This design was run with a modified .lib file in place of the original IHP SG13G2 PDK's. Gate delays, capacitances and power were changed (see the excerpt below), so these are not the results of the original IHP SG13G2. The PDK's .lef, .gds and wire RC files are unchanged.

## config.mk

```make
export PLATFORM = ihp-sg13g2
export DESIGN_NAME = bcd_comp_serial
export DESIGN_NICKNAME = d
export VERILOG_FILES = /design/src/rtl/bcd_pkg.sv /design/src/rtl/bcd_digit_comp.sv /design/src/rtl/bcd_comp_serial.sv
export SDC_FILE = /design/constraint.sdc
export NUM_CORES = 1
export LEC_CHECK = 0
export BUFFER_PORTS_ARGS = -buffer_cell sg13g2_buf_4
export CAP_MARGIN = 10
export CORE_ASPECT_RATIO = 1.25
export CORE_MARGIN = 17
export CORE_UTILIZATION = 47
export CTS_CLUSTER_SIZE = 4
export DETAILED_ROUTE_END_ITERATION = 8
export GPL_ROUTABILITY_DRIVEN = 0
export LIB_FILES = /design/modified/sg13g2_stdcell_typ_1p20V_25C.lib
export PLACE_DENSITY = 0.74
export SYNTH_ARGS = -nofsm -noshare
export SYNTH_HDL_FRONTEND = slang
export SYNTH_SLANG_ARGS = --single-unit
```

## constraint.sdc

```tcl
create_clock -name clk -period 1.7 [get_ports clk]
set_clock_uncertainty 0.15 [all_clocks]
set_input_delay 0.34 -clock clk [delete_from_list [all_inputs] [get_ports clk]]
set_output_delay 0.34 -clock clk [all_outputs]
set_load 0.02 [all_outputs]
```

## src/rtl/bcd_pkg.sv

```systemverilog
// Shared constants and state encoding for the serial BCD complement unit.
package bcd_pkg;

    localparam logic       MODE_9S  = 1'b0;
    localparam logic       MODE_10S = 1'b1;
    localparam logic [3:0] BCD_MAX  = 4'd9;

    typedef enum logic [1:0] {
        IDLE = 2'd0,
        RUN  = 2'd1,
        DONE = 2'd2
    } state_t;

endpackage

```

## src/rtl/bcd_digit_comp.sv

```systemverilog
// Single-digit BCD complement step: y = (9 - x) + ci with decimal carry,
// or 4'hF and inv = 1 for an invalid digit (incoming carry discarded).
// Ports: x digit in, ci carry in, y result digit, co carry out, inv invalid flag.
module bcd_digit_comp
    import bcd_pkg::*;
(
    input  logic [3:0] x,
    input  logic       ci,
    output logic [3:0] y,
    output logic       co,
    output logic       inv
);

    logic [4:0] s;

    always_comb begin
        // s only matters for valid digits, where 9 - x cannot underflow
        s   = 5'(BCD_MAX - x) + 5'(ci);
        y   = s[3:0];
        co  = 1'b0;
        inv = 1'b0;
        if (x > BCD_MAX) begin
            y   = 4'hF;
            inv = 1'b1;
        end else if (s == 5'd10) begin
            y  = 4'd0;
            co = 1'b1;
        end
    end

endmodule

```

## src/rtl/bcd_comp_serial.sv

```systemverilog
// Serial multi-digit BCD 9's/10's complementer, one digit per clock, LSD first.
// Ports: clk, rst (async active-high); in_valid/in_ready with mode and d (operand);
// out_valid/out_ready with C (result), E (per-digit invalid), err (|E), cout.
module bcd_comp_serial
    import bcd_pkg::*;
#(
    parameter int unsigned DIGITS = 4
) (
    input  logic                clk,
    input  logic                rst,
    input  logic                in_valid,
    output logic                in_ready,
    input  logic                mode,
    input  logic [4*DIGITS-1:0] d,
    output logic                out_valid,
    input  logic                out_ready,
    output logic [4*DIGITS-1:0] C,
    output logic [DIGITS-1:0]   E,
    output logic                err,
    output logic                cout
);

    localparam int unsigned W     = 4 * DIGITS;
    localparam int unsigned IDX_W = (DIGITS > 1) ? $clog2(DIGITS) : 1;
    localparam int unsigned LAST  = DIGITS - 1;

    state_t            state, state_nxt;
    logic [W-1:0]      op_q;
    logic              mode_q;
    logic              carry_q;
    logic [IDX_W-1:0]  idx_q;

    logic              accept_c;
    logic              last_c;
    logic [3:0]        digit_c;
    logic [3:0]        y_c;
    logic              co_c;
    logic              inv_c;

    assign in_ready  = (state == IDLE);
    assign out_valid = (state == DONE);
    assign err       = |E;
    assign accept_c  = in_valid & in_ready;
    assign last_c    = (idx_q == IDX_W'(LAST));

    // Select the operand digit addressed by the index counter
    always_comb begin
        digit_c = 4'd0;
        for (int i = 0; i < int'(DIGITS); i++) begin
            if (idx_q == IDX_W'(i)) digit_c = op_q[4*i +: 4];
        end
    end

    bcd_digit_comp u_digit (
        .x   (digit_c),
        .ci  (carry_q),
        .y   (y_c),
        .co  (co_c),
        .inv (inv_c)
    );

    // State register
    always_ff @(posedge clk or posedge rst) begin
        if (rst) state <= IDLE;
        else     state <= state_nxt;
    end

    // Next-state logic
    always_comb begin
        state_nxt = state;
        case (state)
            IDLE:    if (accept_c)              state_nxt = RUN;
            RUN:     if (last_c)                state_nxt = DONE;
            DONE:    if (out_valid & out_ready) state_nxt = IDLE;
            default:                            state_nxt = IDLE;
        endcase
    end

    // Operand capture and per-digit result write
    always_ff @(posedge clk or posedge rst) begin
        if (rst) begin
            op_q    <= '0;
            mode_q  <= MODE_9S;
            carry_q <= 1'b0;
            idx_q   <= '0;
            C       <= '0;
            E       <= '0;
            cout    <= 1'b0;
        end else if (accept_c) begin
            op_q    <= d;
            mode_q  <= mode;
            carry_q <= mode;
            idx_q   <= '0;
            C       <= '0;
            E       <= '0;
            cout    <= 1'b0;
        end else if (state == RUN) begin
            for (int i = 0; i < int'(DIGITS); i++) begin
                if (idx_q == IDX_W'(i)) begin
                    C[4*i +: 4] <= y_c;
                    E[i]        <= inv_c;
                end
            end
            carry_q <= co_c;
            idx_q   <= idx_q + IDX_W'(1);
            if (last_c) cout <= (mode_q == MODE_10S) & co_c;
        end
    end

endmodule

```

## ihp-sg13g2_excerpts/config.mk

```make
# Some lines of ihp-sg13g2/config.mk
# A value set with ?= is a default, which the design's own settings replace.
export DONT_USE_CELLS += \
sg13g2_lgcp_1 \
sg13g2_sighold \
sg13g2_slgcp_1 \
sg13g2_dfrbp_2
export MIN_ROUTING_LAYER    ?= Metal2
export MAX_ROUTING_LAYER    ?= Metal5
```

## ihp-sg13g2_excerpts/tech.lef

```lef
# Some lines of ihp-sg13g2/lef/sg13g2_tech.lef
LAYER Metal2
  TYPE ROUTING ;
  DIRECTION VERTICAL ;
  PITCH 0.48 ;
  WIDTH 0.20 ;
END Metal2
LAYER Metal3
  TYPE ROUTING ;
  DIRECTION HORIZONTAL ;
  PITCH 0.42 ;
  WIDTH 0.20 ;
END Metal3
LAYER Metal4
  TYPE ROUTING ;
  DIRECTION VERTICAL ;
  PITCH 0.48 ;
  WIDTH 0.20 ;
END Metal4
LAYER Metal5
  TYPE ROUTING ;
  DIRECTION HORIZONTAL ;
  PITCH 0.42 ;
  WIDTH 0.20 ;
END Metal5
# Some lines of ihp-sg13g2/lef/sg13g2_stdcell.lef
SITE CoreSite
  CLASS CORE ;
  SIZE 0.48 BY 3.78 ;
END CoreSite
```

## ihp-sg13g2_excerpts/setRC.tcl

```tcl
# Some lines of ihp-sg13g2/setRC.tcl
# kohm/um and pF/um, for estimates until the routed wires are extracted.
set_layer_rc -layer Metal2 -resistance 2.53519E-03 -capacitance 1.69121E-04
set_layer_rc -layer Metal3 -resistance 1.54329E-03 -capacitance 1.82832E-04
set_layer_rc -layer Metal4 -resistance 6.31424E-04 -capacitance 1.66454E-04
set_layer_rc -layer Metal5 -resistance 6.84051E-04 -capacitance 8.57431E-05
set_wire_rc -signal -resistance 2.07259E-03 -capacitance 1.73072E-04
set_wire_rc -clock -resistance 2.48603E-03 -capacitance 1.44812E-04
```

## ihp-sg13g2_excerpts/modified/cells.lib

```liberty
/* Modified .lib (not the original IHP SG13G2 values) */
/* An excerpt, not the whole library; the values are the modified ones that the flow read. Cells:
   for some kinds of gate, the type with the most instances after synthesis (run 1). It also covers
   part of the worst setup path after layout (run 1). Delay tables are given for some arcs of that
   path, cut to the rows and columns near its slews and loads. Where several tables fit an arc's
   edges, the slowest sets its delay; tables that set no delay on this path are left out. Further
   tables are examples, with their first few index points only. Other cells, attributes and tables
   are omitted. */
/* /design/modified/sg13g2_stdcell_typ_1p20V_25C.lib (modified) */
library (sg13g2_stdcell_typ_1p20V_25C) {
  delay_model : table_lookup;
  capacitive_load_unit (1,pf);
  leakage_power_unit : "1pW";
  time_unit : "1ns";
  voltage_unit : "1V";
  nom_voltage : 1.2;
  power_lut_template (POWER_7x7ds1) {
    variable_1 : input_transition_time;
    variable_2 : total_output_net_capacitance;
  }
  lu_table_template (TIMING_DELAY_7x7ds1) {
    variable_1 : input_net_transition;
    variable_2 : total_output_net_capacitance;
  }
  power_lut_template (passive_POWER_7x1ds1) {
    variable_1 : input_transition_time;
  }
  cell (sg13g2_a221oi_1) {
    area : 14.5152;
    cell_leakage_power : 172.063;
    pin (Y) {
      direction : "output";
      function : "!((A1*A2)+(B1*B2)+C1)";
      max_capacitance : 0.3;
      timing () {
        related_pin : "A1";
        timing_sense : negative_unate;
        timing_type : combinational;
        cell_rise (TIMING_DELAY_7x7ds1) {
          index_1 ("0.0186, 0.0966");
          index_2 ("0.001, 0.0234, 0.039");
          values ( \
            "0.0875678, 0.252027, 0.364835", \
            "0.110812, 0.276996, 0.390085" \
          );
        }
      }
    }
    pin (A1) {
      direction : "input";
      capacitance : 0.00272923;
    }
    pin (A2) {
      direction : "input";
      capacitance : 0.00276227;
    }
    pin (B1) {
      direction : "input";
      capacitance : 0.00269057;
    }
    pin (B2) {
      direction : "input";
      capacitance : 0.00277894;
    }
    pin (C1) {
      direction : "input";
      capacitance : 0.00262743;
    }
  }
  cell (sg13g2_and2_1) {
    area : 9.072;
    cell_leakage_power : 116.969;
    pin (X) {
      direction : "output";
      function : "(A*B)";
      max_capacitance : 0.3;
      timing () {
        related_pin : "A";
        timing_sense : positive_unate;
        timing_type : combinational;
        cell_rise (TIMING_DELAY_7x7ds1) {
          index_1 ("0.0186, 0.0966, 0.174");
          index_2 ("0.001, 0.0234");
          values ( \
            "0.0967943, 0.19722", \
            "0.143791, 0.245638", \
            "0.174632, 0.277685" \
          );
        }
      }
    }
    pin (A) {
      direction : "input";
      capacitance : 0.00254256;
    }
    pin (B) {
      direction : "input";
      capacitance : 0.00253612;
    }
  }
  cell (sg13g2_buf_1) {
    area : 7.2576;
    cell_leakage_power : 168.785;
    pin (X) {
      direction : "output";
      function : "A";
      max_capacitance : 0.3;
    }
    pin (A) {
      direction : "input";
      capacitance : 0.00187861;
    }
  }
  cell (sg13g2_buf_8) {
    area : 23.5872;
    pin (X) {
      direction : "output";
      function : "A";
      max_capacitance : 2.4;
      timing () {
        related_pin : "A";
        timing_sense : positive_unate;
        timing_type : combinational;
        cell_rise (TIMING_DELAY_7x7ds1) {
          index_1 ("0.0186, 0.0966");
          index_2 ("0.001, 0.1872, 0.312");
          values ( \
            "0.0525182, 0.120988, 0.162223", \
            "0.0880578, 0.157633, 0.198728" \
          );
        }
      }
    }
    pin (A) {
      direction : "input";
      capacitance : 0.0071096;
    }
  }
  cell (sg13g2_dfrbpq_1) {
    area : 48.9888;
    cell_leakage_power : 597.304;
    pin (Q) {
      direction : "output";
      function : "IQ";
      max_capacitance : 0.3;
    }
    pin (CLK) {
      direction : "input";
      capacitance : 0.00238192;
      internal_power () {
        rise_power (passive_POWER_7x1ds1) {
          index_1 ("0.0186, 0.0966");
          values ( \
            "0.00706995, 0.00682272" \
          );
        }
      }
    }
    pin (D) {
      direction : "input";
      capacitance : 0.00122087;
    }
    pin (RESET_B) {
      direction : "input";
      capacitance : 0.00437453;
    }
    ff (IQ,IQN) {
      clear : "RESET_B'";
      clocked_on : "CLK";
      next_state : "D";
    }
  }
  cell (sg13g2_dfrbpq_2) {
    area : 50.8032;
    pin (Q) {
      direction : "output";
      function : "IQ";
      max_capacitance : 0.6;
      timing () {
        related_pin : "CLK";
        timing_sense : non_unate;
        timing_type : rising_edge;
        cell_rise (TIMING_DELAY_7x7ds1) {
          index_1 ("0.0186, 0.0966, 0.174");
          index_2 ("0.001, 0.0468, 0.078");
          values ( \
            "0.247869, 0.354083, 0.41855", \
            "0.303441, 0.409642, 0.47406", \
            "0.341458, 0.447635, 0.511993" \
          );
        }
      }
    }
    pin (CLK) {
      direction : "input";
      capacitance : 0.00238999;
    }
    pin (D) {
      direction : "input";
      capacitance : 0.00122402;
    }
    pin (RESET_B) {
      direction : "input";
      capacitance : 0.00441242;
    }
    ff (IQ,IQN) {
      clear : "RESET_B'";
      clocked_on : "CLK";
      next_state : "D";
    }
  }
  cell (sg13g2_inv_1) {
    area : 5.4432;
    cell_leakage_power : 83.7943;
    pin (Y) {
      direction : "output";
      function : "!(A)";
      max_capacitance : 0.3;
      timing () {
        related_pin : "A";
        timing_sense : negative_unate;
        timing_type : combinational;
        cell_rise (TIMING_DELAY_7x7ds1) {
          index_1 ("0.0186, 0.0966");
          index_2 ("0.001, 0.0234, 0.039");
          values ( \
            "0.0172743, 0.0713134, 0.107635", \
            "0.0334601, 0.106998, 0.144767" \
          );
        }
      }
    }
    pin (A) {
      direction : "input";
      capacitance : 0.00223661;
    }
  }
  cell (sg13g2_mux2_1) {
    area : 18.144;
    cell_leakage_power : 275.9;
    pin (X) {
      direction : "output";
      function : "(!S*A0)+(S*A1)";
      max_capacitance : 0.3;
      timing () {
        related_pin : "A1";
        timing_sense : positive_unate;
        timing_type : combinational;
        cell_fall (TIMING_DELAY_7x7ds1) {
          index_1 ("0.0186, 0.0966");
          index_2 ("0.001, 0.0234");
          values ( \
            "0.138701, 0.245628", \
            "0.184005, 0.292345" \
          );
        }
      }
      internal_power () {
        related_pin : "S";
        rise_power (POWER_7x7ds1) {
          index_1 ("0.0186, 0.0966");
          index_2 ("0.001, 0.0234, 0.039");
          values ( \
            "0.00726142, 0.0075659, 0.0075879", \
            "0.00718834, 0.00747738, 0.0075241" \
          );
        }
      }
    }
    pin (A0) {
      direction : "input";
      capacitance : 0.00316983;
    }
    pin (A1) {
      direction : "input";
      capacitance : 0.00328846;
    }
    pin (S) {
      direction : "input";
      capacitance : 0.00575735;
    }
  }
  cell (sg13g2_mux4_1) {
    area : 38.1024;
    pin (X) {
      direction : "output";
      function : "(A0*(!S0*!S1))+(A1*(S0*!S1))+(A2*(!S0*S1))+(A3*(S0*S1))";
      max_capacitance : 0.3;
      timing () {
        related_pin : "S0";
        timing_sense : negative_unate;
        timing_type : combinational;
        when : "(A2 * !A3 * S1)";
        cell_fall (TIMING_DELAY_7x7ds1) {
          index_1 ("0.0186, 0.0966");
          index_2 ("0.001, 0.0234");
          values ( \
            "0.278614, 0.394364", \
            "0.335232, 0.45078" \
          );
        }
      }
    }
    pin (A0) {
      direction : "input";
      capacitance : 0.00317194;
    }
    pin (A1) {
      direction : "input";
      capacitance : 0.0031461;
    }
    pin (A2) {
      direction : "input";
      capacitance : 0.0031704;
    }
    pin (A3) {
      direction : "input";
      capacitance : 0.0032408;
    }
    pin (S0) {
      direction : "input";
      capacitance : 0.00940361;
    }
    pin (S1) {
      direction : "input";
      capacitance : 0.00572058;
    }
  }
  cell (sg13g2_nand3_1) {
    area : 9.072;
    cell_leakage_power : 97.647;
    pin (Y) {
      direction : "output";
      function : "!(A*B*C)";
      max_capacitance : 0.3;
      timing () {
        related_pin : "B";
        timing_sense : negative_unate;
        timing_type : combinational;
        cell_rise (TIMING_DELAY_7x7ds1) {
          index_1 ("0.0186, 0.0966");
          index_2 ("0.001, 0.0234, 0.039");
          values ( \
            "0.0437151, 0.137781, 0.201905", \
            "0.0844296, 0.201906, 0.267762" \
          );
        }
      }
    }
    pin (A) {
      direction : "input";
      capacitance : 0.0024478;
    }
    pin (B) {
      direction : "input";
      capacitance : 0.00255807;
    }
    pin (C) {
      direction : "input";
      capacitance : 0.00253229;
    }
  }
  cell (sg13g2_nor2_1) {
    area : 7.2576;
    cell_leakage_power : 82.9235;
    pin (Y) {
      direction : "output";
      function : "!(A+B)";
      max_capacitance : 0.3;
      timing () {
        related_pin : "A";
        timing_sense : negative_unate;
        timing_type : combinational;
        cell_rise (TIMING_DELAY_7x7ds1) {
          index_1 ("0.0186, 0.0966");
          index_2 ("0.001, 0.0234, 0.039");
          values ( \
            "0.0557907, 0.22998, 0.349386", \
            "0.0872621, 0.271373, 0.391181" \
          );
        }
      }
    }
    pin (A) {
      direction : "input";
      capacitance : 0.00307109;
    }
    pin (B) {
      direction : "input";
      capacitance : 0.00294825;
    }
  }
  cell (sg13g2_o21ai_1) {
    area : 9.072;
    cell_leakage_power : 172.23;
    pin (Y) {
      direction : "output";
      function : "!((A1+A2)*B1)";
      max_capacitance : 0.3;
      timing () {
        related_pin : "B1";
        timing_sense : negative_unate;
        timing_type : combinational;
        when : "(!A1 * A2)";
        cell_fall (TIMING_DELAY_7x7ds1) {
          index_1 ("0.0186, 0.0966");
          index_2 ("0.001, 0.0234");
          values ( \
            "0.0341964, 0.140472", \
            "0.0574769, 0.184694" \
          );
        }
      }
      internal_power () {
        related_pin : "B1";
        rise_power (POWER_7x7ds1) {
          index_1 ("0.0186, 0.0966");
          index_2 ("0.001, 0.0234");
          values ( \
            "0.00110473, 0.00143974", \
            "0.00100468, 0.00128577" \
          );
        }
      }
    }
    pin (A1) {
      direction : "input";
      capacitance : 0.00252866;
    }
    pin (A2) {
      direction : "input";
      capacitance : 0.00250545;
    }
    pin (B1) {
      direction : "input";
      capacitance : 0.00240722;
    }
  }
  cell (sg13g2_or2_1) {
    area : 9.072;
    cell_leakage_power : 111.448;
    pin (X) {
      direction : "output";
      function : "(A+B)";
      max_capacitance : 0.3;
    }
    pin (A) {
      direction : "input";
      capacitance : 0.00259219;
    }
    pin (B) {
      direction : "input";
      capacitance : 0.00241198;
    }
  }
  cell (sg13g2_or2_2) {
    area : 10.8864;
    pin (X) {
      direction : "output";
      function : "(A+B)";
      max_capacitance : 0.6;
      timing () {
        related_pin : "A";
        timing_sense : positive_unate;
        timing_type : combinational;
        cell_fall (TIMING_DELAY_7x7ds1) {
          index_1 ("0.0186, 0.0966");
          index_2 ("0.001, 0.0468");
          values ( \
            "0.104895, 0.173146", \
            "0.131566, 0.200271" \
          );
        }
      }
    }
    pin (A) {
      direction : "input";
      capacitance : 0.00257889;
    }
    pin (B) {
      direction : "input";
      capacitance : 0.00239781;
    }
  }
}
```

(results with the modified .lib)
; The excerpt's cells in the synthesized netlist (run 1)
[synth_cell_usage]
columns = cell_type, count, total_area_um2
row1 = dfrbpq_1, 43, 2106.5
row2 = mux2_1, 27, 489.9
row3 = o21ai_1, 20, 181.4
row4 = nand3_1, 15, 136.1
row5 = buf_1, 7, 50.8
row6 = or2_1, 5, 45.4
row7 = inv_1, 5, 27.2
row8 = and2_1, 4, 36.3
row9 = nor2_1, 4, 29.0
row10 = mux4_1, 3, 114.3
row11 = a221oi_1, 2, 29.0
row12 = or2_2, 1, 10.9
row13 = other types (18), 44, 466.2
row14 = all cells, 180, 3723.1

; Slew, load and delay along the final worst setup path (run 1)
; With extracted wires. A load is pins plus wire; the timer also models wire resistance, so a delay can differ from the table's value at that load.
[layout_path_start]
path_type = register -> register
launch_clock_arrival_ns = 0.1981
[layout_arcs]
columns = cell_type, arc, edge_in_out, input_wire_delay_ns, in_slew_ns, output_load_pF, cell_delay_ns, t_out_ns
row1 = dfrbpq_2, CLK -> Q, rise -> rise, 0.0000, 0.0383, 0.0151, 0.2946, 0.4927
row2 = buf_8, A -> X, rise -> rise, 0.0002, 0.0648, 0.0248, 0.0823, 0.5752
row3 = mux4_1, S0 -> X, rise -> fall, 0.0002, 0.0257, 0.0115, 0.3381, 0.9135
row4 = or2_2, A -> X, fall -> fall, 0.0001, 0.0908, 0.0271, 0.1686, 1.0822
row5 = nand3_1, B -> Y, fall -> rise, 0.0004, 0.0597, 0.0080, 0.0984, 1.1810
row6 = o21ai_1, B1 -> Y, rise -> fall, 0.0001, 0.0819, 0.0038, 0.0684, 1.2496
row7 = buf_2, A -> X, fall -> fall, 0.0000, 0.0528, 0.0184, 0.0943, 1.3439
row8 = mux2_1, A1 -> X, fall -> fall, 0.0002, 0.0382, 0.0028, 0.1589, 1.5030
[layout_path_end]
arrival_time_ns = 1.5031
t_required_ns = 1.5713
path_slack_ns = 0.0682

(results with the modified .lib)
==> results of run 1 <==
## routing by layer
| layer | global-route usage [%] | vias up | routed length (um) |
|---|---|---|---|
| Metal1 | - | 843 | - |
| Metal2 | 16.2 | 694 | 3530 |
| Metal3 | 9.34 | 41 | 2820 |
| Metal4 | 0 | 0 | 288 |
| Metal5 | 0 | - | 0 |
## sequential cells by signal, summed over array words and instances (netlist names)
register	cells
C	16
op_q	16
E	4
idx_q	2
state	2
carry_q	1
cout	1
mode_q	1
## cells in the mapped netlist, types with 3 or more instances
| master | instances |
|---|---|
| and3_1 | 3 |
| o21ai_1 | 20 |
| nand2b_1 | 7 |
| dfrbpq_1 | 43 |
| inv_1 | 5 |
| mux4_1 | 3 |
| buf_1 | 7 |
| nand4_1 | 3 |
| or2_1 | 5 |
| nand2_1 | 14 |
| nand3_1 | 15 |
| mux2_1 | 27 |
| nor2_1 | 4 |
| and2_1 | 4 |
## per-stage QoR
step / TNS [ns] / hold WS [ns] / instance area (um2) / util, % / instances
2_1_floorplan: 0 / 0.243 / 3720 / - / 180
3_3_place_gp: 0 / 0.253 / 4460 / 59.6 / 244
3_5_place_dp: -0.0116 / 0.254 / 4460 / 59.6 / 244
4_1_cts: 0 / 0.204 / 4640 / 62.0 / 260
5_1_grt: -0.108 / 0.199 / 4720 / 63.1 / 264
6_report: 0 / 0.212 / 4720 / 63.1 / 264
## critical path, stage by stage (launching register included)
cell and delay [ns]:
dfrbpq_2 0.29, buf_8 0.08, mux4_1 0.34, or2_2 0.17
nand3_1 0.10, o21ai_1 0.07, buf_2 0.09, mux2_1 0.16
## where the power goes
group	total [mW]	switching, mW	internal, mW
logic	1.62	0.878	0.739
clock network	0.337	0.190	0.147
registers	1.47	0.177	1.29
total	3.43	1.25	2.18
## logic make-up (layout without fill, tap and decap cells)
logic type      after synthesis  count (layout)  synth area share [%]
simple gates                 65              65                  16.2
mux                          30              30                  16.2
buf+inv                      16             100                  4.19
compound gates               26              26                  6.82
flops                        43              43                  56.6
## worst paths after layout
| check | end | slack (ns) |
|---|---|---|
| worst min register to register | C[15] | 0.26 |
| max in group asynchronous | C[5] | 0.72 |
| worst max register to register | C[8] | 0.07 |
| min in group asynchronous | op_q[10] | 0.44 |
| worst max-delay path | C[8] | 0.07 |
| worst min-delay path | carry_q | 0.21 |
## area by class of cell
cell class / count / area share (%)
Clock inverter: 5 / 0.577
Clock buffer: 9 / 2.77
Inverter: 5 / 0.577
Timing Repair Buffer: 81 / 20.1
Multi-Input combinational cell: 121 / 31.3
Sequential cell: 43 / 44.7
## repair_timing
item                       CTS  global route
resized for setup            1            11
setup endpoints to repair    9            18
pin swaps                    3            10
cloned                       0             0
setup buffers                2             4
==> impl_metrics.py, run 1 <==
metrics = {
    "floorplan": {
        "design.die.area_mm2": 0.0152,
        "pin_count": 45,
        "rows": 25,
        "tap-cell-count": 0,
        "floorplan.die.height_um": 134,
        "floorplan.initialDensity_pct": 49.7,
        "die_w_um": 114,
        "core-area_mm2": 0.00748,
    },
    "route": {
        "routedWlPerCell_um": 25.2,
        "detail_route.first_pass.iterations": 4,
        "detail_route.iter0.violations": 114,
        "drt-total-wl_um": 6640,
        "route.vias.total": 1578,
        "remaining_drc_errors": 0,
        "avgViaCountPerCell": 5.98,
        "drtAntennaViolNets": 0,
    },
    "critical_path": {
        "criticalPathCategory": "flop to flop",
        "origin_of_the_worst_setup_path": "idx_q[0]",
        "depth_of_the_most_critical_reg_to_reg_path": 7,
        "crit-reg2reg-launch": "idx_q[0]",
        "timing.critical_path.to_type": "flop",
        "worst-endpoint-arrival_ns": 1.50,
        "worst-path-max-fanout": 5,
        "worstSetupStartpointType": "flop",
        "critical_path_required_ns": 1.57,
    },
    "timing": {
        "post-route-min-period_ns": 1.63,
        "postLayoutSetupSlackWorst_ns": 0.0682,
        "max-slew-margin-rel_pct": 89.1,
        "share_of_the_clock_period_used_by_the_worst_path_pct": 96.0,
        "tightest_slew_ns": 0.273,
        "rsz_0062_raised_after_global_routing": "true",
        "drv_fanout": 0,
        "final-hold-violation-count": 0,
        "max_freq_mhz": 613,
        "final-max-slew-violation-count": 0,
        "finalSetupViolations": 0,
    },
    "synthesis": {
        "seq_area_frac_synth_pct": 56.6,
        "synth_top_cell_area_share_pct": 56.6,
        "syn_nets": 201,
        "synth_warnings": 1,
        "post_synth_instance_area_mm2": 0.00372,
        "average_footprint_of_a_synthesized_cell_um2": 20.7,
        "synthDistinctLibCells": 30,
        "synth_area_leaders": "dfrbpq_1, mux2_1, o21ai_1, nand3_1, mux4_1",
        "postSynth.topFlopCell": "dfrbpq_1",
        "yosysTopAreaCell": "dfrbpq_1",
        "syn-instance-count": 180,
        "synth_seq_cells": 43,
    },
    "clock_tree": {
        "numCtsBuffers": 9,
        "clock_insertion_delay_at_the_later_pin_of_the_skew_report_ns": 0.20,
        "clk_root_buffer_cell": "buf_4",
        "holdBufCountCts": 0,
        "clock_tree.buffer_depth": 2,
        "htree_num_levels": 3,
        "clock_sinks": 43,
        "clk_pin_slew_ns": 0.04,
        "cts_tree": "built",
    },
    "placed_design": {
        "place_hpwl_um": 5210,
        "dp_slack_ns": -0.0114,
        "placement.io_buffers": 44,
    },
    "global_route": {
        "grt_start_max_net_pins": 9,
        "wire_length_of_the_first_global_routing_pass_um": 10200,
        "number_of_global_route_vias_before_repair": 1611,
        "grt_util_all_layers_pct": 6.20,
        "overflow": 0,
        "grt_antenna_before_repair": 0,
    },
    "final_layout": {
        "fillerInstances": 374,
        "ff_latch_area_mm2": 0.00211,
        "mostFrequentLayoutCell": "buf_4",
        "antenna-diode-count": 0,
        "area_delta_synth_final_pct": 26.8,
        "multi_input_area_mm2": 0.00148,
        "layout_common_cells": "buf_4, dfrbpq_1, buf_1",
        "share_of_layout_cells_above_drive_strength_1_pct": 26.9,
        "finish.net_count": 282,
    },
    "power": {
        "p_leak_nw": 194,
        "power_density_mw_per_mm2": 726,
        "peak_vdd_ir_uv": 7160,
        "report.power.total_mw": 3.43,
    },
    "worst_hold_path": {
        "min_from": "mode",
        "worstHoldPathCells": 3,
        "hold_class": "primary input to flop",
    },
    "run": {
        "max_cap_viol_count": 0,
    },
    "outcome": {
        "outcome": "completed",
    },
}
Note: power is estimated with default switching activity, not from simulation.
==> inputs of run 2 (changes only) <==
--- a/config.mk
+++ b/config.mk
@@ -5,7 +5,7 @@
 export SDC_FILE = /design/constraint.sdc
 export NUM_CORES = 1
 export LEC_CHECK = 0
-export BUFFER_PORTS_ARGS = -buffer_cell sg13g2_buf_4
+export BUFFER_PORTS_ARGS = -buffer_cell sg13g2_buf_2
 export CAP_MARGIN = 10
 export CORE_ASPECT_RATIO = 1.25
 export CORE_MARGIN = 17
@@ -14,7 +14,7 @@
 export DETAILED_ROUTE_END_ITERATION = 8
 export GPL_ROUTABILITY_DRIVEN = 0
 export LIB_FILES = /design/modified/sg13g2_stdcell_typ_1p20V_25C.lib
-export PLACE_DENSITY = 0.74
+export PLACE_DENSITY_LB_ADDON = 0.25
 export SYNTH_ARGS = -nofsm -noshare
 export SYNTH_HDL_FRONTEND = slang
 export SYNTH_SLANG_ARGS = --single-unit
(results with the modified .lib)
==> run 2 against run 1 <==
Effect of this change:
- setup slack got worse by 0.012 ns
- power fell by 1.0%
- utilization fell by 2.5 points
- combinational power fell by 2%
- hold slack barely moved
- register-to-register slack barely moved
- critical path type unchanged
- largest power group unchanged
==> impl_metrics.py, run 2 (synthesis gave the netlist of run 1 again) <==
metrics = {
    "timing": {
        "max_freq_mhz": 608,
        "setup-tns-final_ns": 0,
        "hold-worst-slack_ns": 0.212,
        "final-max-slew-violation-count": 0,
        "postLayoutSetupSlackWorst_ns": 0.0564,
        "share_of_the_clock_period_used_by_the_worst_path_pct": 96.7,
        "drv_fanout": 0,
        "tightest_slew_ns": 0.199,
        "post-route-min-period_ns": 1.64,
        "final-hold-violation-count": 0,
        "rsz_0062_raised_after_global_routing": "true",
        "finalSetupViolations": 0,
        "max-slew-margin-rel_pct": 92.1,
    },
    "floorplan": {
        "floorplan.initialDensity_pct": 49.7,
        "pin_count": 45,
        "floorplan.die.height_um": 134,
        "die_w_um": 114,
        "rows": 25,
        "tap-cell-count": 0,
        "core-area_mm2": 0.00748,
        "design.die.area_mm2": 0.0152,
    },
    "critical_path": {
        "timing.reg2reg.setup_slack_ns": 0.06,
        "critical_path_top_delay_cell": "mux4_1",
        "cp.buffers_inverters": 3,
        "timing.critical_path.to_type": "flop",
        "criticalPathCategory": "flop to flop",
        "worstSetupStartpointType": "flop",
        "critical_path_required_ns": 1.57,
        "worst-endpoint-arrival_ns": 1.51,
        "critical_path.cell_chain": "buf_2 > mux4_1 > buf_2 > nor2b_2 > nand4_1 > nand3b_1 > buf_2 > o21ai_1",
        "critical-path-top-cell-by-count": "buf_2",
        "cp_top_family": "multiplexers",
        "cpPeakStageDelay_ns": 0.32,
        "worst-path-max-fanout": 4,
    },
    "final_layout": {
        "fillerInstances": 382,
        "multi_input_area_mm2": 0.00148,
        "area_delta_synth_final_pct": 21.7,
        "layoutNonFillerInstCount": 271,
        "layout_top_registers": "C x16, op_q x16, E x4",
        "finish.net_count": 289,
        "share_of_layout_cells_above_drive_strength_1_pct": 28.4,
        "layout_common_cells": "buf_2, dfrbpq_1, buf_1",
        "mostFrequentLayoutCell": "buf_2",
        "postLayoutCellArea_mm2": 0.00453,
        "antenna-diode-count": 0,
        "ff_latch_area_mm2": 0.00211,
    },
    "clock_tree": {
        "numCtsBuffers": 9,
        "clock_tree.buffer_depth": 2,
        "clk_pin_slew_ns": 0.04,
        "clk_root_buffer_cell": "buf_4",
        "cts_tree": "built",
        "clock_insertion_delay_at_the_later_pin_of_the_skew_report_ns": 0.20,
        "htree_num_levels": 3,
        "holdBufCountCts": 0,
        "clock_sinks": 43,
    },
    "route": {
        "routedWlPerCell_um": 24.2,
        "drtAntennaViolNets": 0,
        "remaining_drc_errors": 0,
        "drt-total-wl_um": 6560,
        "avgViaCountPerCell": 5.88,
        "detail_route.iter0.violations": 78,
        "route.vias.total": 1594,
        "detail_route.first_pass.iterations": 4,
    },
    "power": {
        "power_density_mw_per_mm2": 749,
        "pwr-share-clk_pct": 10.2,
        "comb_power_share_pct": 46.7,
        "peak_vdd_ir_uv": 9050,
        "p_leak_nw": 194,
        "swShare_pct": 37.0,
        "net-switching-power_mw": 1.26,
        "seqPwrFrac_pct": 43.0,
        "p_int_mw": 2.14,
    },
    "placed_design": {
        "place_hpwl_um": 5090,
        "dp_slack_ns": -0.0863,
        "placedInstanceArea_mm2": 0.00426,
        "dpl.cell_count": 248,
        "placement.io_buffers": 44,
    },
    "worst_hold_path": {
        "hold_class": "primary input to flop",
    },
    "global_route": {
        "overflow": 0,
        "number_of_global_route_vias_before_repair": 1593,
        "wire_length_of_the_first_global_routing_pass_um": 9950,
        "grt_antenna_before_repair": 0,
        "grt_start_max_net_pins": 9,
        "grt_util_all_layers_pct": 5.95,
    },
    "outcome": {
        "outcome": "completed",
    },
    "run": {
        "max_cap_viol_count": 0,
    },
}
[run 2: cell types whose count changed in the layout (fill, tap and decap cells not counted), sizes merged]
cell  delta
buf      +7
[run 2: final timing paths]
path                                from       to  depth (start not counted)
worst min-delay path                mode  carry_q                          3
worst max register to register  idx_q[0]    C[14]                          8
max in group asynchronous            rst     E[1]                          4
min in group asynchronous            rst     cout                          2
worst max-delay path            idx_q[0]    C[14]                          8
worst min register to register      C[9]     C[9]                          2
[run 2: per-layer routing]
layer,global-route usage (%),share of wire [%],vias to the layer above,wire length [um]
Metal4,0.153,1.9,0,127
Metal1,-,-,857,-
Metal2,15.3,56,709,3700
Metal5,0,0,-,0
Metal3,9.05,42,28,2730
[run 2: cell type report]
type,instances,share of cell area (%)
repair buffers,88,16.7
inverters,5,0.641
clock inverters,5,0.601
multi-input cells,121,32.6
flip-flops and latches,43,46.6
clock buffers,9,2.88
[run 2: what timing repair did]
| item | CTS | global route |
|---|---|---|
| resized for setup | 1 | 15 |
| setup buffers | 3 | 6 |
| pin swaps | 1 | 14 |
| setup endpoints to repair | 14 | 19 |
[run 2: power groups by stage]
stage	Clock [mW]	Combinational, mW	Sequential (mW)
3_5_place_dp	0	1.46	1.47
4_1_cts	0.359	1.50	1.46
2_1_floorplan	0	0.921	1.53
6_report	0.347	1.58	1.46
5_1_grt	0.396	1.76	1.51
3_3_place_gp	0	1.45	1.47
[run 2: worst reg2reg max path, stage delays in order (launching register included)]
cell      delay (ns)
dfrbpq_2        0.30
buf_2           0.09
mux4_1          0.33
buf_2           0.09
nor2b_2         0.11
nand4_1         0.06
nand3b_1        0.13
buf_2           0.11
o21ai_1         0.09
[run 2: through the flow]
step                power (mW)  util [%]
CTS                       3.32      59.3
floorplan                 2.45         -
global route              3.66      60.5
finish                    3.39      60.5
detailed placement        2.93      56.9
global placement          2.91      56.9
==> inputs of run 3 (changes only) <==
--- a/config.mk
+++ b/config.mk
@@ -8,13 +8,13 @@
 export BUFFER_PORTS_ARGS = -buffer_cell sg13g2_buf_2
 export CAP_MARGIN = 10
 export CORE_ASPECT_RATIO = 1.25
-export CORE_MARGIN = 17
 export CORE_UTILIZATION = 47
 export CTS_CLUSTER_SIZE = 4
 export DETAILED_ROUTE_END_ITERATION = 8
 export GPL_ROUTABILITY_DRIVEN = 0
 export LIB_FILES = /design/modified/sg13g2_stdcell_typ_1p20V_25C.lib
 export PLACE_DENSITY_LB_ADDON = 0.25
+export SETUP_SLACK_MARGIN = 0.15
 export SYNTH_ARGS = -nofsm -noshare
 export SYNTH_HDL_FRONTEND = slang
 export SYNTH_SLANG_ARGS = --single-unit
==> constraint.sdc (replaced) <==
create_clock -name clk -period 1.42 [get_ports clk]
set_clock_uncertainty 0.15 [all_clocks]
set_input_delay 0.284 -clock clk [delete_from_list [all_inputs] [get_ports clk]]
set_output_delay 0.284 -clock clk [all_outputs]
set_load 0.02 [all_outputs]
(results with the modified .lib)
==> run 3 against run 2 <==
Effect of this change:
- the run now ends with setup timing unresolved
- cell count is 18% higher
- hold slack worse by 0.072 ns
- register-to-register slack worse by 0.31 ns
- utilization is 8.0 points higher
- first-iteration DRC count is 42% higher
- count of clock-buffer cells in the layout is 2 higher
- sequential power is 19% higher
- critical path type unchanged
==> impl_metrics.py, run 3 (synthesis gave the netlist of run 1 again) <==
metrics = {
    "worst_hold_path": {
        "worstHoldPathCells": 3,
        "hold-path-endpoint": "carry_q",
        "min_from": "mode",
        "hold_class": "primary input to flop",
    },
    "floorplan": {
        "floorplan.die.height_um": 135,
        "rows": 25,
        "floorplan.initialDensity_pct": 49.7,
        "pin_count": 45,
        "design.die.area_mm2": 0.0154,
        "tap-cell-count": 0,
        "die_w_um": 115,
        "core-area_mm2": 0.00748,
    },
    "global_route": {
        "overflow": 0,
        "number_of_global_route_vias_before_repair": 1769,
        "grt_util_all_layers_pct": 6.85,
        "wire_length_of_the_first_global_routing_pass_um": 11400,
        "grt_start_max_net_pins": 9,
        "grt_antenna_before_repair": 0,
    },
    "timing": {
        "max_freq_mhz": 598,
        "rsz_0062_raised_after_global_routing": "true",
        "share_of_the_clock_period_used_by_the_worst_path_pct": 118,
        "tightest_slew_ns": 0.193,
        "finalSetupViolations": 22,
        "final-hold-violation-count": 0,
        "post-route-min-period_ns": 1.67,
        "hold-worst-slack_ns": 0.140,
        "postLayoutSetupSlackWorst_ns": -0.253,
        "final-max-slew-violation-count": 0,
        "drv_fanout": 0,
        "max-slew-margin-rel_pct": 92.3,
    },
    "critical_path": {
        "critical_path_required_ns": 1.30,
        "timing.reg2reg.setup_slack_ns": -0.25,
        "timing.critical_path.to_type": "flop",
        "r2r_end": "C[2]",
        "crit-reg2reg-launch": "idx_q[0]",
        "worst-endpoint-arrival_ns": 1.55,
        "worst-path-max-fanout": 4,
        "depth_of_the_most_critical_reg_to_reg_path": 7,
        "worstSetupStartpointType": "flop",
        "criticalPathCategory": "flop to flop",
    },
    "clock_tree": {
        "clk_pin_slew_ns": 0.04,
        "clk_root_buffer_cell": "buf_4",
        "numCtsBuffers": 9,
        "htree_num_levels": 3,
        "clock_insertion_delay_at_the_later_pin_of_the_skew_report_ns": 0.21,
        "cts_tree": "built",
        "clock_tree.buffer_depth": 2,
        "clock_sinks": 43,
    },
    "route": {
        "remaining_drc_errors": 0,
        "detail_route.wirelength.metal2_um": 4390,
        "detailroute.wirelength.metal3_um": 2820,
        "route.vias.total": 1755,
        "routedWlPerCell_um": 23.4,
        "drt-total-wl_um": 7450,
        "drtAntennaViolNets": 0,
        "detail_route.first_pass.iterations": 4,
        "detail_route.iter0.violations": 111,
        "avgViaCountPerCell": 5.50,
        "routed-wl-metal4_um": 243,
    },
    "final_layout": {
        "antenna-diode-count": 0,
        "share_of_layout_cells_above_drive_strength_1_pct": 31.3,
        "fillerInstances": 376,
        "mostFrequentLayoutCell": "buf_1",
        "layout.core_utilization_pct": 68.5,
        "finish.net_count": 335,
        "layout_common_cells": "buf_1, buf_2, dfrbpq_1",
        "layout_top_registers": "C x16, op_q x16, E x4",
        "area_delta_synth_final_pct": 37.8,
    },
    "power": {
        "power_density_mw_per_mm2": 880,
        "peak_vdd_ir_uv": 11300,
        "p_leak_nw": 181,
    },
    "placed_design": {
        "placement.io_buffers": 44,
        "place_hpwl_um": 5530,
    },
    "outcome": {
        "outcome": "finished, violations left",
        "violations": "setup timing",
    },
    "run": {
        "max_cap_viol_count": 0,
    },
}
run 3: changes by cell type in the layout (fill, tap and decap cells not counted), moves of 3 or more:
cell / before / now
buf_1: 31 / 65
buf_8: 1 / 12
nor2_1: 4 / 1
nor2_2: 0 / 3
run 3: per-layer routing:
metal | share of wire (%) | vias to the layer above | GRT usage, %
Metal1 | - | 950 | -
Metal2 | 59 | 770 | 19.1
Metal3 | 38 | 35 | 9.18
Metal4 | 3.3 | 0 | 0.213
Metal5 | 0 | - | 0
run 3: worst max-delay path by stage:
stage	startpoint	end	slack (ns)
after floorplan	idx_q[0]	C[0]	-0.16
after global placement	idx_q[0]	C[6]	-0.24
after detailed placement	idx_q[0]	C[10]	-0.26
after CTS	idx_q[0]	C[15]	-0.25
after global routing	idx_q[0]	C[2]	-0.34
final	idx_q[0]	C[2]	-0.25
run 3: final cells by class:
type                       count  area (um2)  area share (%)
timing repair buffer         134        1310            25.6
inverter                       5        34.5           0.672
clock inverter                 5        27.2           0.531
sequential                    43        2110            41.1
clock buffer                  11         145            2.83
multi-input combinational    121        1500            29.3
run 3: report_power, final:
part	total (mW)	switching, mW	internal, mW
combinational	2.34	1.22	1.11
sequential	1.74	0.192	1.55
clock	0.430	0.242	0.187
run 3: through the flow:
stage	instance area (um2)	setup TNS (ns)	worst slack [ns]	total power [mW]	std cells
final	5130	-4.64	-0.253	4.51	319
after global routing	5130	-6.78	-0.341	4.87	319
after CTS	4990	-4.41	-0.246	4.35	312
after detailed placement	4530	-4.43	-0.262	3.69	281
after global placement	4530	-3.95	-0.238	3.64	281
after floorplan	3760	-1.96	-0.160	2.96	180
run 3: repair_timing:
item                                    4_1_cts  5_1_grt
gates resized for setup                      25       14
hold buffers                                  0        0
setup buffers                                15        7
hold endpoints to repair                      0        0
endpoints found under the setup margin       41       43
pin swaps                                    12       15
run 3: critical path, stage by stage (launching register included):
cell	delay, ns
dfrbpq_2	0.35
mux4_1	0.41
buf_1	0.09
nor2b_2	0.07
nand4_1	0.14
nand3b_1	0.10
buf_2	0.10
o21ai_1	0.07
